$ cat config.mk
export PLATFORM = asap7
export DESIGN_NAME = ahb_bus_arbiter
export DESIGN_NICKNAME = d
export VERILOG_FILES = /design/src/rtl/ahb_bus_arbiter.sv
export SDC_FILE = /design/constraint.sdc
export NUM_CORES = 1
export LEC_CHECK = 0
export ABC_AREA = 1
export BUFFER_PORTS_ARGS = -buffer_cell BUFx2_ASAP7_75t_R
export CORE_ASPECT_RATIO = 0.7
export CORE_UTILIZATION = 50
export CORNER = BC
export DETAILED_ROUTE_END_ITERATION = 7
export GPL_ROUTABILITY_DRIVEN = 0
export PLACE_DENSITY = 0.77
export SYNTH_ARGS = -nofsm -noshare
export SYNTH_HDL_FRONTEND = slang
export SYNTH_SLANG_ARGS = --single-unit
$ cat constraint.sdc
# times in ps, capacitances in fF
create_clock -name HCLK -period 640 [get_ports HCLK]
set_clock_uncertainty 10 [all_clocks]
set_input_delay 32 -clock HCLK [delete_from_list [all_inputs] [get_ports HCLK]]
set_output_delay 32 -clock HCLK [all_outputs]
set_load 1 [all_outputs]
$ cat src/rtl/ahb_bus_arbiter.sv
// ahb_bus_arbiter: round-robin AHB arbiter with per-grant hold limit.
// Ports: HCLK, HRESET (sync, active-high), HBUSREQ/HLOCK per master,
//   HTRANS, HREADY in; HGRANT (one-hot), HMASTER, HMASTLOCK out.
// Optional locked transfers: define AHB_ARB_LOCK_EN.
module ahb_bus_arbiter #(
   parameter int NUM_MASTERS    = 4,
   parameter int DEFAULT_MASTER = 0,
   parameter int MAX_HOLD       = 16
) (
   input  logic                           HCLK,
   input  logic                           HRESET,
   input  logic [NUM_MASTERS-1:0]         HBUSREQ,
   input  logic [NUM_MASTERS-1:0]         HLOCK,
   input  logic [1:0]                     HTRANS,
   input  logic                           HREADY,
   output logic [NUM_MASTERS-1:0]         HGRANT,
   output logic [$clog2(NUM_MASTERS)-1:0] HMASTER,
   output logic                           HMASTLOCK
);

   localparam int MW = $clog2(NUM_MASTERS);
   localparam int CW = (MAX_HOLD > 0) ? $clog2(MAX_HOLD + 1) : 1;

   localparam logic [MW-1:0] DEF_IDX  = MW'(DEFAULT_MASTER);
   localparam logic [CW-1:0] HOLD_MAX = CW'(MAX_HOLD);
   localparam logic [1:0]    SEQ      = 2'b11;

   localparam logic [NUM_MASTERS-1:0] DEF_GNT =
      NUM_MASTERS'(1) << DEFAULT_MASTER;

   typedef enum logic [1:0] {
      S_PARK   = 2'd0,
      S_OWNED  = 2'd1
`ifdef AHB_ARB_LOCK_EN
      ,
      S_LOCKED = 2'd2
`endif
   } state_t;

   state_t                 state_q, state_d;
   logic [MW-1:0]          owner_q, owner_d;
   logic [NUM_MASTERS-1:0] grant_q, grant_d;
   logic [CW-1:0]          cnt_q, cnt_d, cnt_inc;
   logic [MW-1:0]          mst_q;
   logic                   others;
   logic                   own_req;
   logic                   expired;

`ifdef AHB_ARB_LOCK_EN
   logic                   mlock_q;
`else
   logic                   unused_lock;
   assign unused_lock = ^HLOCK;
`endif

   // First requester after base, wrapping; base itself is tried last
   // so a lone owner re-wins its own grant at expiry.
   function automatic logic [MW-1:0] rr_pick(
      input logic [NUM_MASTERS-1:0] req,
      input logic [MW-1:0]          base
   );
      logic [MW:0] idx;
      logic        found;
      rr_pick = base;
      found   = 1'b0;
      for (int k = 1; k <= NUM_MASTERS; k++) begin
         idx = {1'b0, base} + (MW+1)'(k);
         if (idx >= (MW+1)'(NUM_MASTERS))
            idx = idx - (MW+1)'(NUM_MASTERS);
         if (!found && req[idx[MW-1:0]]) begin
            rr_pick = idx[MW-1:0];
            found   = 1'b1;
         end
      end
   endfunction

   // State register; HREADY low freezes all arbitration state.
   always_ff @(posedge HCLK) begin
      if (HRESET) begin
         state_q <= S_PARK;
         owner_q <= DEF_IDX;
         grant_q <= DEF_GNT;
         cnt_q   <= '0;
         mst_q   <= DEF_IDX;
`ifdef AHB_ARB_LOCK_EN
         mlock_q <= 1'b0;
`endif
      end else if (HREADY) begin
         state_q <= state_d;
         owner_q <= owner_d;
         grant_q <= grant_d;
         cnt_q   <= cnt_d;
         // address phase follows the grant that was on the bus
         mst_q   <= owner_q;
`ifdef AHB_ARB_LOCK_EN
         mlock_q <= HLOCK[owner_q];
`endif
      end
   end

   // Next-state logic, evaluated for a HREADY-high edge.
   always_comb begin
      others  = |(HBUSREQ & ~grant_q);
      own_req = HBUSREQ[owner_q];
      expired = (MAX_HOLD != 0) && (cnt_q == HOLD_MAX)
                && (HTRANS != SEQ);

      cnt_inc = cnt_q;
      if (state_q == S_OWNED && others && MAX_HOLD != 0
          && cnt_q != HOLD_MAX)
         cnt_inc = cnt_q + 1'b1;

      state_d = state_q;
      owner_d = owner_q;
      cnt_d   = cnt_q;

`ifdef AHB_ARB_LOCK_EN
      if (state_q == S_LOCKED) begin
         if (!HLOCK[owner_q])
            state_d = S_OWNED;
      end else if (state_q == S_OWNED && own_req
                   && HLOCK[owner_q]) begin
         state_d = S_LOCKED;
         cnt_d   = cnt_inc;
      end else
`endif
      if (!own_req || expired) begin
         cnt_d = '0;
         if (|HBUSREQ) begin
            owner_d = rr_pick(HBUSREQ, owner_q);
            state_d = S_OWNED;
         end else begin
            owner_d = DEF_IDX;
            state_d = S_PARK;
         end
      end else begin
         state_d = S_OWNED;
         cnt_d   = cnt_inc;
      end

      grant_d          = '0;
      grant_d[owner_d] = 1'b1;
   end

   // Outputs straight from registers.
   always_comb begin
      HGRANT  = grant_q;
      HMASTER = mst_q;
`ifdef AHB_ARB_LOCK_EN
      HMASTLOCK = mlock_q;
`else
      HMASTLOCK = 1'b0;
`endif
   end

endmodule
$ cat asap7_excerpts/config.mk
# Excerpt of asap7/config.mk
# A value set with ?= is a default, which the design's own settings replace.
export DONT_USE_CELLS          = *x1p*_ASAP7* *xp*_ASAP7*
export DONT_USE_CELLS          += SDF* ICG*
export IO_PLACER_H             ?= M4
export IO_PLACER_V             ?= M5
export MIN_ROUTING_LAYER       ?= M2
export MIN_CLK_ROUTING_LAYER   ?= M4
export MAX_ROUTING_LAYER       ?= M7
$ cat asap7_excerpts/tech.lef
# Excerpt of asap7/lef/asap7_tech_1x_201209.lef
LAYER M1
  TYPE ROUTING ;
  DIRECTION VERTICAL ;
  PITCH 0.036 ;
  WIDTH 0.018 ;
END M1
LAYER M2
  TYPE ROUTING ;
  DIRECTION HORIZONTAL ;
  WIDTH 0.018 ;
  PITCH 0.045 0.036 ;
END M2
LAYER M3
  TYPE ROUTING ;
  DIRECTION VERTICAL ;
  PITCH 0.036 ;
  WIDTH 0.018 ;
END M3
LAYER M4
  TYPE ROUTING ;
  DIRECTION HORIZONTAL ;
  PITCH 0.048 ;
  WIDTH 0.024 ;
END M4
LAYER M5
  TYPE ROUTING ;
  DIRECTION VERTICAL ;
  PITCH 0.048 ;
  WIDTH 0.024 ;
END M5
LAYER M6
  TYPE ROUTING ;
  DIRECTION HORIZONTAL ;
  PITCH 0.064 ;
  WIDTH 0.032 ;
END M6
LAYER M7
  TYPE ROUTING ;
  DIRECTION VERTICAL ;
  PITCH 0.064 ;
  WIDTH 0.032 ;
  TYPE ROUTING ;
  DIRECTION VERTICAL ;
END M7
# Excerpt of asap7/lef/asap7sc7p5t_28_R_1x_220121a.lef
SITE asap7sc7p5t
  CLASS CORE ;
  SIZE 0.054 BY 0.270 ;
END asap7sc7p5t
$ cat asap7_excerpts/setRC.tcl
# Excerpt of asap7/setRC.tcl
# Resistance in kohm and capacitance in fF, per um of wire. Final timing uses extracted values instead.
set_layer_rc -layer M2 -resistance 4.62311E-02 -capacitance 1.84542E-01
set_layer_rc -layer M3 -resistance 3.63251E-02 -capacitance 1.53955E-01
set_layer_rc -layer M4 -resistance 2.03083E-02 -capacitance 1.89434E-01
set_layer_rc -layer M5 -resistance 1.93005E-02 -capacitance 1.71593E-01
set_layer_rc -layer M6 -resistance 1.18619E-02 -capacitance 1.76146E-01
set_layer_rc -layer M7 -resistance 1.25311E-02 -capacitance 1.47030E-01
set_wire_rc -signal -resistance 3.23151E-02 -capacitance 1.73323E-01
set_wire_rc -clock -resistance 5.13971E-02 -capacitance 1.44549E-01
$ cat asap7_excerpts/cells.lib
/* Excerpt of the cell library that the flow read, with its values unchanged. Cells: for some kinds
   of gate, the type with the most instances after synthesis of run 1. Some cells of the worst setup
   path after layout of run 1 are included. Some of that path's arcs have their delay table, in
   full. Units and nominal conditions, the same in each file, are given once. Other cells,
   attributes and tables are omitted. */
/* asap7/lib/NLDM/asap7sc7p5t_AO_RVT_FF_nldm_211120.lib.gz */
library (asap7sc7p5t_AO_RVT_FF_nldm_211120) {
  delay_model : table_lookup;
  capacitive_load_unit (1,ff);
  leakage_power_unit : "1pW";
  time_unit : "1ps";
  voltage_unit : "1V";
  nom_temperature : 0;
  nom_voltage : 0.77;
  operating_conditions (PVT_0P77V_0C) {
    process : 1;
    temperature : 0;
    voltage : 0.77;
  }
  cell (AOI21x1_ASAP7_75t_R) {
    area : 0.11664;
    leakage_power () {
      value : 80.7926;
    }
    pin (Y) {
      direction : output;
      function : "(!A1 * !B) + (!A2 * !B)";
    }
    pin (A1) {
      direction : input;
      capacitance : 1.23979;
    }
    pin (A2) {
      direction : input;
      capacitance : 1.08977;
    }
    pin (B) {
      direction : input;
      capacitance : 1.24162;
    }
  }
}
/* asap7/lib/NLDM/asap7sc7p5t_INVBUF_RVT_FF_nldm_220122.lib.gz */
library (asap7sc7p5t_INVBUF_RVT_FF_nldm_211120) {
  cell (INVx1_ASAP7_75t_R) {
    area : 0.04374;
    leakage_power () {
      value : 32.6162;
    }
    pin (Y) {
      direction : output;
      function : "!A";
    }
    pin (A) {
      direction : input;
      capacitance : 0.683716;
    }
  }
}
/* asap7/lib/NLDM/asap7sc7p5t_OA_RVT_FF_nldm_211120.lib.gz */
library (asap7sc7p5t_OA_RVT_FF_nldm_211120) {
  cell (OA21x2_ASAP7_75t_R) {
    area : 0.10206;
    leakage_power () {
      value : 118.393;
    }
    pin (Y) {
      direction : output;
      function : "(A1 * B) + (A2 * B)";
    }
    pin (A1) {
      direction : input;
      capacitance : 0.618357;
    }
    pin (A2) {
      direction : input;
      capacitance : 0.64849;
    }
    pin (B) {
      direction : input;
      capacitance : 0.636321;
    }
  }
}
/* asap7/lib/NLDM/asap7sc7p5t_SIMPLE_RVT_FF_nldm_211120.lib.gz */
library (asap7sc7p5t_SIMPLE_RVT_FF_nldm_250407) {
  lu_table_template (delay_template_7x7) {
    variable_1 : input_net_transition;
    variable_2 : total_output_net_capacitance;
  }
  cell (NAND2x1_ASAP7_75t_R) {
    area : 0.08748;
    cell_leakage_power : 73.0228;
    leakage_power () {
      value : 73.0228;
    }
    pin (Y) {
      direction : output;
      function : "(!A) + (!B)";
      timing () {
        related_pin : "B";
        timing_sense : negative_unate;
        timing_type : combinational;
        cell_rise (delay_template_7x7) {
          index_1 ("5, 10, 20, 40, 80, 160, 320");
          index_2 ("0.72, 1.44, 2.88, 5.76, 11.52, 23.04, 46.08");
          values ( \
            "6.22961, 8.31209, 12.2772, 19.9626, 35.14, 65.3641, 125.764", \
            "7.80387, 9.91639, 13.8902, 21.6295, 36.8554, 67.1283, 127.512", \
            "10.0462, 12.84, 17.2648, 25.0184, 40.2995, 70.6058, 131.058", \
            "13.3297, 16.99, 22.7989, 31.8865, 47.2529, 77.6117, 138.115", \
            "18.2496, 23.0692, 30.6842, 42.7136, 61.0688, 91.7357, 152.261", \
            "25.8527, 32.0535, 42.1948, 58.0262, 82.2779, 119.461, 180.477", \
            "38.1517, 46.3585, 59.5284, 80.5217, 112.785, 161.697, 236.168" \
          );
        }
      }
    }
    pin (A) {
      direction : input;
      capacitance : 1.07898;
    }
    pin (B) {
      direction : input;
      capacitance : 1.08055;
    }
  }
  cell (NOR2x2_ASAP7_75t_R) {
    area : 0.1458;
    pin (Y) {
      direction : output;
      function : "(!A * !B)";
      timing () {
        related_pin : "B";
        timing_sense : negative_unate;
        timing_type : combinational;
        cell_fall (delay_template_7x7) {
          index_1 ("5, 10, 20, 40, 80, 160, 320");
          index_2 ("1.44, 2.88, 5.76, 11.52, 23.04, 46.08, 92.16");
          values ( \
            "5.86813, 7.70801, 11.1926, 17.9782, 31.4243, 58.2218, 111.784", \
            "7.20706, 9.18673, 12.7118, 19.545, 33.0224, 59.8424, 113.377", \
            "8.93499, 11.553, 15.7468, 22.679, 36.2024, 63.0602, 116.682", \
            "11.2469, 14.6501, 20.1329, 28.7236, 42.6161, 69.531, 123.135", \
            "14.3224, 18.793, 26.023, 37.358, 54.6758, 82.4575, 136.105", \
            "18.4472, 24.3319, 33.7411, 48.7668, 71.5415, 106.529, 162.142", \
            "23.7494, 31.6237, 44.0818, 63.6772, 93.9787, 140.067, 210.148" \
          );
        }
      }
    }
    pin (A) {
      direction : input;
      capacitance : 2.10831;
    }
    pin (B) {
      direction : input;
      capacitance : 2.22658;
    }
  }
}
/* asap7/lib/NLDM/asap7sc7p5t_SEQ_RVT_FF_nldm_220123.lib */
library (asap7sc7p5t_SEQ_RVT_FF_nldm_220123) {
  cell (DFFHQNx1_ASAP7_75t_R) {
    area : 0.2916;
    leakage_power () {
      value : 150.698;
    }
    pin (QN) {
      direction : output;
      function : "IQN";
    }
    pin (CLK) {
      direction : input;
      capacitance : 0.52201;
    }
    pin (D) {
      direction : input;
      capacitance : 0.62135;
    }
    ff (IQN,IQNN) {
      clocked_on : "CLK";
      next_state : "!D";
    }
  }
}
== The excerpt's cells in the synthesized netlist of run 1 ==
Instances and area
  INVx1: number 21, area of all instances 0.919 um^2
  NAND2x1: number 18, area of all instances 1.575 um^2
  DFFHQNx1: number 14, area of all instances 4.082 um^2
  OA21x2: number 11, area of all instances 1.123 um^2
  AOI21x1: number 10, area of all instances 1.166 um^2
  NOR2x2: number 5, area of all instances 0.729 um^2
  other types (22): number 61, area of all instances 6.780 um^2
  total: number 140, area of all instances 16.373 um^2

== Slew, load and delay along the final worst setup path of run 1 ==
Loads are pin plus wire capacitance. Wire resistance can move a delay away from a plain table lookup.
Start of the path
  path kind: register to register
  launch clock arrival: 31.3 ps
Arcs
  DFFHQNx1: arc CLK to QN, edge in and out rise to rise, wire delay to the input 0.0 ps, slew at the input 19.6 ps, fanout 13, load 18.14 fF, arc delay 88.4 ps
  INVx1: arc A to Y, edge in and out rise to fall, wire delay to the input 0.7 ps, slew at the input 117.8 ps, fanout 4, load 4.01 fF, arc delay 32.2 ps
  NAND2x1: arc B to Y, edge in and out fall to rise, wire delay to the input 0.3 ps, slew at the input 44.9 ps, fanout 2, load 2.36 fF, arc delay 21.5 ps
  AOI21x1: arc A2 to Y, edge in and out rise to fall, wire delay to the input 0.1 ps, slew at the input 25.5 ps, fanout 1, load 2.15 fF, arc delay 12.3 ps
  NOR2x2: arc A to Y, edge in and out fall to rise, wire delay to the input 0.1 ps, slew at the input 24.3 ps, fanout 2, load 3.42 fF, arc delay 13.3 ps
  NOR2x2: arc B to Y, edge in and out rise to fall, wire delay to the input 0.2 ps, slew at the input 16.0 ps, fanout 6, load 6.87 fF, arc delay 15.2 ps
  INVx2: arc A to Y, edge in and out fall to rise, wire delay to the input 1.5 ps, slew at the input 26.7 ps, fanout 2, load 2.88 fF, arc delay 12.4 ps
  NAND2x2: arc B to Y, edge in and out rise to fall, wire delay to the input 0.1 ps, slew at the input 15.1 ps, fanout 4, load 4.24 fF, arc delay 10.7 ps
  NAND2x2: arc A to Y, edge in and out fall to rise, wire delay to the input 0.3 ps, slew at the input 17.0 ps, fanout 5, load 5.15 fF, arc delay 16.7 ps
  AND3x1: arc A to Y, edge in and out rise to rise, wire delay to the input 0.7 ps, slew at the input 22.3 ps, fanout 1, load 0.80 fF, arc delay 20.5 ps
  OA21x2: arc A1 to Y, edge in and out rise to rise, wire delay to the input 0.1 ps, slew at the input 9.8 ps, fanout 1, load 0.68 fF, arc delay 15.9 ps
End of the path
  arrival time: 294.5 ps
  data required time: 654.5 ps
  path slack: 360.1 ps

==> impl_metrics.toml, run 1 <==
[run_status]
outcome = "completed"

[global_route]
grt.m2_usage_pct = 13.0
grt-ovfl-total = 0
gr-max-usage-layer = "M2"
grt_util_m3_pct = 11.7
grt_max_degree = 14
grt_first_pass_wirelength_um = 444
grt_pass1_vias = 1064
use_m4_pct = 2.57
grt_use_total_pct = 5.89

[setup_path]
worstPathRequired_ps = 655
path_max_fanout = 13
end_kind = "flop"
cp_cell_sequence = "INVx1 -> NAND2x1 -> AOI21x1 -> NOR2x2 -> NOR2x2 -> INVx2 -> NAND2x2 -> NAND2x2 -> AND3x1 -> OA21x2"
cp-start-kind = "flop"
crit_family = "simple AND/OR/NAND/NOR gates"
cp_num_buf_inv = 2
regToRegSetupSlack_ps = 360
max_stage_delay_ps = 88
crit_type = "reg2reg"
cp_data_arrival_time_ps = 294
critPathSlowestCell = "DFFHQNx1"

[floorplan]
die_h_um = 6.79
core.rowCount = 17
die_x_um = 8.84
core_area_um2 = 31.2
start_util_pct = 52.4
ioPinCount = 20
die_area_um2 = 60.0

[clocking]
clk_latency_ps = 31
cts_root_buf = "BUFx2"
cts_buffers = 3
htree_levels = 1
cts.sinks = 14
clk_path_buf_depth = 2
clkSlewWorstSetupHoldPaths_ps = 20
cts_resized = 0
cts_tree = "built"

[logic_synthesis]
async_flop_share_pct = 0
ys_ff_latch = 14
synth.distinct_cells = 28
synthesis.nets = 153
yosysSeqAreaShare_pct = 24.9
avgSynthCellArea_um2 = 0.117
synth_area_um2 = 16.4
yosysTopAreaCell = "DFFHQNx1"
synth.top_cells.by_count = "INVx1, NAND2x1, DFFHQNx1, OA21x2, AOI21x1"
synth.most_common_cell = "INVx1"
netlist_top_cells_area = "DFFHQNx1, NAND2x1, AOI21x1"
synth_ff_type = "DFFHQNx1"
yosys_warnings = 1
netlist_instances = 140
yosysTopAreaCellShare_pct = 24.9

[detailed_routing]
wl_um = 265
wl_per_cell_um = 1.40
viasPerCell = 5.90
drt-pass1-iter-count = 2
drc = 0
drt_iter0_drc = 25
via_count = 1115
drtAntennaViolNets = 0

[sta]
finalHoldViolations = 0
hold_slack_ps = 10.3
fmax_ghz = 3.57
fin_setup_tns_ps = 0
fin_crit_sh_pct = 43.7
rsz0062_at_grt = "no"
worst-slew-pin-transition_ps = 118
slew_viol_final = 0
setup_viol = 0
fin_crit_ps = 280
max_slew_margin_pct = 63.2

[final_layout]
final_nets = 169
antennaDiodeCount = 0
drive_above_1_share_pct = 34.8
area_growth_pct = 11.4
nFillCells = 161

[flow_run]
maxCapViolCount = 0

[place]
hpwl_um = 218
numPortBuffers = 14

[min_path]
holdCritPathClass = "in2reg"

[power]
peakVddDrop_v = 0.00153
powerDensity_nw_per_um2 = 6660
power_leakage_nw = 11.0
[repair_timing]
action | in CTS | in global routing
hold buffers | 1 | 0
endpoints found under the hold margin | 3 | 0
setup buffers | 0 | 0
[report_power, final]
| group | internal [mW] | switching, mW | total (mW) |
|---|---|---|---|
| clock | 0.0101 | 0.0114 | 0.0215 |
| combinational | 0.0217 | 0.0351 | 0.0568 |
| sequential | 0.0376 | 0.00557 | 0.0432 |
| total | 0.0694 | 0.0520 | 0.121 |
[path summary, 6_finish.rpt]
kind / depth (start not counted) / to / from
worst max-delay path: 10 / cnt_q[0] / owner_q[0]
worst max register to register: 10 / cnt_q[0] / owner_q[0]
worst min register to register: 2 / cnt_q[3] / cnt_q[3]
worst min-delay path: 3 / HGRANT[3] / HRESET
[registers in the layout (all words and copies together), names as in the netlist]
signal   count
cnt_q        5
HGRANT       4
HMASTER      2
owner_q      2
state_q      1
[cells in the final DEF, fill, tap and decap left out, types with 2 or more instances in the layout]
cell      count
NAND3x1       2
NAND2x2       6
AND3x1        7
OA21x2       11
OR4x1         2
AND2x2        5
AND4x1        2
NOR2x1        8
AOI21x1      10
INVx1        21
BUFx2        18
AO21x1        2
INVx2         4
NAND2x1      18
NOR2x2        5
NOR3x1        5
OAI21x1       6
DFFHQNx1     14
[logic make-up (layout without fill, tap and decap cells)]
kind of cell / count (synthesis) / in the layout / share of synthesized area (%)
AND/OR/NAND/NOR: 62 / 62 / 40.9
AO/OA/AOI/OAI: 31 / 31 / 20.9
buffers and inverters: 30 / 45 / 10.9
flip-flops: 14 / 14 / 24.9
XOR/XNOR: 2 / 2 / 2.14
other: 1 / 1 / 0.267
[through the flow]
stage | worst slack (ps) | power [mW] | instance area, µm² | cells | util (%)
detailed placement | 360 | 0.101 | 17.8 | 184 | 57.1
CTS | 361 | 0.122 | 18.2 | 189 | 58.4
finish | 360 | 0.121 | 18.2 | 189 | 58.4
floorplan | 416 | 0.0958 | 16.4 | 140 | -
global route | 351 | 0.125 | 18.2 | 189 | 58.4
global placement | 362 | 0.100 | 17.8 | 184 | 57.1
[per-layer routing]
layer	wire length (µm)	share of wire, %
M7	0	0
M6	0	0
M5	7	2.6
M4	23	8.7
M3	121	46
M2	111	42
[worst reg2reg max path, stage by stage (launching register included)]
cell	delay, ps
DFFHQNx1	88
INVx1	33
NAND2x1	22
AOI21x1	12
NOR2x2	13
NOR2x2	15
INVx2	14
NAND2x2	11
NAND2x2	17
AND3x1	21
OA21x2	16
[cell type report]
class | count | area, µm² | area share [%]
inverter | 26 | 1.22 | 6.71
timing repair buffer | 15 | 1.09 | 6.00
tie | 1 | 0.0437 | 0.240
clock buffer | 4 | 0.335 | 1.84
tap | 34 | 0.991 | 5.44
sequential | 14 | 4.08 | 22.4
multi-input combinational | 95 | 10.5 | 57.4
(Power assumes the default switching activity.)
==> run 2: changes to the inputs <==
--- a/config.mk
+++ b/config.mk
@@ -12,7 +12,7 @@
 export CORNER = BC
 export DETAILED_ROUTE_END_ITERATION = 7
 export GPL_ROUTABILITY_DRIVEN = 0
-export PLACE_DENSITY = 0.77
+export PLACE_DENSITY = 0.8
 export SYNTH_ARGS = -nofsm -noshare
 export SYNTH_HDL_FRONTEND = slang
 export SYNTH_SLANG_ARGS = --single-unit
==> constraint.sdc (replaced) <==
# times in ps, capacitances in fF
create_clock -name HCLK -period 240 [get_ports HCLK]
set_clock_uncertainty 10 [all_clocks]
set_input_delay 12 -clock HCLK [delete_from_list [all_inputs] [get_ports HCLK]]
set_output_delay 12 -clock HCLK [all_outputs]
set_load 1 [all_outputs]
==> impl_metrics.toml, run 2 (synthesized netlist as in run 1, its figures left out) <==
[detailed_routing]
wl_per_cell_um = 1.48
drt_iter0_drc = 7
via_count = 1192
drt-pass1-iter-count = 2
drtAntennaViolNets = 0
wl_um = 293
viasPerCell = 6.02
drc = 0

[floorplan]
ioPinCount = 20
start_util_pct = 52.4
die_area_um2 = 60.0
core.rowCount = 17
die_h_um = 6.79
die_x_um = 8.84
core_area_um2 = 31.2

[setup_path]
crit_family = "simple AND/OR/NAND/NOR gates"
end_kind = "flop"
cp_cell_sequence = "BUFx3 -> BUFx3 -> NOR2x1 -> OA21x2 -> NOR2x2 -> NOR2x2 -> INVx2 -> NAND2x2 -> NAND2x2 -> AND3x1 -> OA21x2"
cp_data_arrival_time_ps = 247
cp_num_buf_inv = 3
cp-start-kind = "flop"
worstPathRequired_ps = 257
critPathSlowestCell = "DFFHQNx2"
max_stage_delay_ps = 52
path_max_fanout = 6
crit_type = "reg2reg"

[clocking]
clkSlewWorstSetupHoldPaths_ps = 20
htree_levels = 1
cts_buffers = 3
clk_path_buf_depth = 2
clk_latency_ps = 32
cts.sinks = 14
cts_root_buf = "BUFx2"
cts_tree = "built"

[sta]
setup_viol = 0
slew_viol_final = 0
worst-slew-pin-transition_ps = 41.5
fin_crit_sh_pct = 95.9
rsz0062_at_grt = "no"
finalHoldViolations = 0
fmax_ghz = 4.34
fin_crit_ps = 230
max_slew_margin_pct = 87.0

[final_layout]
final_common_cell = "INVx1"
layout_common_cells = "INVx1, BUFx2, NAND2x1"
regArea_um2 = 4.10
multi_input_area_um2 = 10.5
nFillCells = 158
area_growth_pct = 16.5
regMostFlops = "cnt_q"
final_core_util_pct = 61.1
finalNonFillerCells = 198
antennaDiodeCount = 0
drive_above_1_share_pct = 39.0
largest_reg_flops = 5
postLayoutCellArea_um2 = 19.1
final_nets = 178

[power]
powerDensity_nw_per_um2 = 17600
peakVddDrop_v = 0.00342
finalPower_mw = 0.337
power_leakage_nw = 12.0

[run_status]
outcome = "completed"

[place]
placed_area_um2 = 18.3
hpwl_um = 246
dp_cells = 189
numPortBuffers = 14

[global_route]
grt-ovfl-total = 0
grt_pass1_vias = 1162
grt_use_total_pct = 6.80
grt_max_degree = 11
grt_first_pass_wirelength_um = 503

[flow_run]
maxCapViolCount = 0

[min_path]
holdCritPathClass = "in2reg"
run 2: changes by cell type in the layout (fill, tap and decap cells not counted):
cell	previous run	this run
DFFHQNx2	0	1
BUFx3	0	6
DFFHQNx1	14	13
BUFx2	18	20
BUFx6f	0	1
run 2: what timing repair did:
item                                    CTS  global route
resized for setup                         1             0
pin swaps                                 0             0
endpoints found under the hold margin     5             0
endpoints found under the setup margin    3             2
setup buffers                             0             2
hold buffers                              3             0
run 2: path summary, 6_finish.rpt:
path	start	end	slack [ps]	depth (start not counted)
min	HRESET	cnt_q[1]	2	4
max	owner_q[0]	cnt_q[0]	10	11
min reg2reg	cnt_q[3]	cnt_q[3]	40	2
max reg2reg	owner_q[0]	cnt_q[0]	10	11
run 2: layout make-up:
| cell class | count | area share, % |
|---|---|---|
| inverter | 26 | 6.42 |
| multi-input combinational | 95 | 54.9 |
| timing repair buffer | 24 | 10.0 |
| tap | 34 | 5.20 |
| clock buffer | 4 | 1.76 |
| tie | 1 | 0.229 |
| sequential | 14 | 21.5 |
run 2: through the flow:
stage | setup TNS (ps) | setup WS [ps] | hold WS, ps
floorplan | 0 | 15.7 | -3.27
global placement | 0 | 0.542 | 14.4
detailed placement | -16.1 | -5.48 | 14.6
CTS | 0 | 4.94 | 0.794
global route | 0 | 4.03 | 1.13
finish | 0 | 9.75 | 1.73
run 2: power breakdown:
group	internal, mW	switching, mW
Sequential	0.101	0.00861
Combinational	0.0662	0.104
Clock	0.0269	0.0306
Total	0.194	0.143
run 2: layer usage:
layer  vias up  track usage (%)  wire length (µm)
M6           0                0                 0
M1         486                -                 -
M4          14             2.64                28
M2         629             13.8               108
M3          63             15.1               149
M7           -                0                 0
M5           0             1.17                 6
run 2: worst min-delay path, cell delays in order:
cell,delay (ps)
BUFx2,10
BUFx2,13
BUFx2,16
AOI21x1,6
==> run 3: changes to the inputs <==
--- a/config.mk
+++ b/config.mk
@@ -8,11 +8,12 @@
 export ABC_AREA = 1
 export BUFFER_PORTS_ARGS = -buffer_cell BUFx2_ASAP7_75t_R
 export CORE_ASPECT_RATIO = 0.7
-export CORE_UTILIZATION = 50
+export CORE_UTILIZATION = 45
 export CORNER = BC
 export DETAILED_ROUTE_END_ITERATION = 7
 export GPL_ROUTABILITY_DRIVEN = 0
-export PLACE_DENSITY = 0.8
+export PLACE_DENSITY = 0.74
+export RECOVER_POWER = 25
 export SYNTH_ARGS = -nofsm -noshare
 export SYNTH_HDL_FRONTEND = slang
 export SYNTH_SLANG_ARGS = --single-unit
==> impl_metrics.toml, run 3 (synthesized netlist as in run 1, its figures left out) <==
[setup_path]
cp-start-kind = "flop"
end_kind = "flop"
r2r_start = "owner_q[0]"
r2r_cells = 11
path_max_fanout = 6
crit_type = "reg2reg"
worstSetupStartpoint = "owner_q[0]"
worstPathRequired_ps = 256
r2r-end = "cnt_q[0]"
endpoint = "cnt_q[0]"
regToRegSetupSlack_ps = 11
cp_data_arrival_time_ps = 245

[clocking]
cts.sinks = 14
cts_tree = "built"
clk_path_buf_depth = 2
cts_root_buf = "BUFx2"
cts_buffers = 3
clk_latency_ps = 32
clkSlewWorstSetupHoldPaths_ps = 20
htree_levels = 1

[detailed_routing]
drt-pass1-iter-count = 2
wl_per_cell_um = 1.30
wl_um = 256
via_count = 1123
viasPerCell = 5.70
drc = 0
drtAntennaViolNets = 0
drt_iter0_drc = 14

[power]
p_switching_mw = 0.139
finalPower_mw = 0.329
peakVddDrop_v = 0.00386
power.internal_mw = 0.190
swShare_pct = 42.3
power_leakage_nw = 11.6
power_frac_comb_pct = 49.6
p_seq_share_pct = 33.0
pwr-share-clk_pct = 17.4
powerDensity_nw_per_um2 = 17500

[sta]
fmax_ghz = 4.36
fin_crit_sh_pct = 95.5
fin_setup_tns_ps = 0
finalHoldViolations = 0
worst-slew-pin-transition_ps = 71.3
fin_crit_ps = 229
rsz0062_at_grt = "no"
setup_viol = 0
slew_viol_final = 0
worst_slack_ps = 10.7
max_slew_margin_pct = 77.7

[floorplan]
start_util_pct = 46.9
die_h_um = 7.05
die_area_um2 = 64.9
core.rowCount = 18
core_area_um2 = 34.9
die_x_um = 9.21
ioPinCount = 20

[flow_run]
maxCapViolCount = 0

[final_layout]
final_common_cell = "INVx1"
regArea_um2 = 4.08
largest_reg_flops = 5
regMostFlops = "cnt_q"
postLayoutCellArea_um2 = 18.8
antennaDiodeCount = 0
drive_above_1_share_pct = 36.6
multi_input_area_um2 = 10.5
area_growth_pct = 15.1
layout_common_cells = "INVx1, BUFx2, NAND2x1"
final_nets = 175
nFillCells = 177

[place]
preCtsSetupSlack_ps = 8.78
placed_area_um2 = 18.3
numPortBuffers = 14
hpwl_um = 216

[run_status]
outcome = "completed"

[min_path]
hp-start = "HRESET"
holdCritPathClass = "in2reg"

[global_route]
grt_first_pass_wirelength_um = 464
grt_max_degree = 11
grt_use_total_pct = 5.45
grt-ovfl-total = 0
grt_pass1_vias = 1121
run 3: changes by cell type in the layout (fill, tap and decap cells not counted), sizes merged:
cell,delta
BUF,-3
run 3: per-layer routing:
layer,track usage (%),up-vias,routed length (µm)
M2,13.5,586,116
M7,0,-,0
M1,-,480,-
M4,2.28,11,24
M6,0,0,0
M5,1.35,0,7
M3,9.56,46,108
run 3: power by group through the flow:
stage | sequential [mW] | clock (mW) | combinational (mW)
finish | 0.109 | 0.0574 | 0.163
global route | 0.109 | 0.0609 | 0.171
CTS | 0.109 | 0.0579 | 0.164
detailed placement | 0.112 | 0 | 0.163
global placement | 0.112 | 0 | 0.161
floorplan | 0.111 | 0 | 0.145
run 3: worst min-delay path by stage:
stage	end	depth (start not counted)	slack [ps]
after floorplan	HGRANT[1]	1	-3
after global routing	cnt_q[1]	4	2
final	cnt_q[1]	4	1
after detailed placement	HGRANT[3]	2	15
after CTS	HGRANT[3]	4	1
after global placement	HGRANT[1]	2	15
run 3: critical path, cell delays in order, from the launching register on:
cell      delay, ps
DFFHQNx1         46
BUFx3            22
NAND2x1          14
INVx1             7
OA21x2           19
NOR2x2           10
NOR2x2           15
INVx2            13
NAND2x2          11
NAND2x2          16
AND3x1           20
OA21x2           16
run 3: cell type report:
type	count	share of cell area, %
multi-input cells	95	55.6
flip-flops and latches	14	21.7
repair buffers	21	8.75
inverters	26	6.42
well taps	36	5.57
clock buffers	4	1.78
tie cells	1	0.232
run 3: stage by stage:
stage | cells | hold WS [ps] | utilization (%)
3_5_place_dp | 190 | 14.9 | 52.4
2_1_floorplan | 140 | -3.27 | -
6_report | 197 | 1.36 | 54.0
4_1_cts | 197 | 1.36 | 54.0
5_1_grt | 197 | 1.78 | 54.0
3_3_place_gp | 190 | 14.6 | 52.4
run 3: timing repair:
item                      CTS  global route
hold endpoints to repair    5             0
setup buffers               0             0
hold buffers                3             0
gates resized for setup     0             0
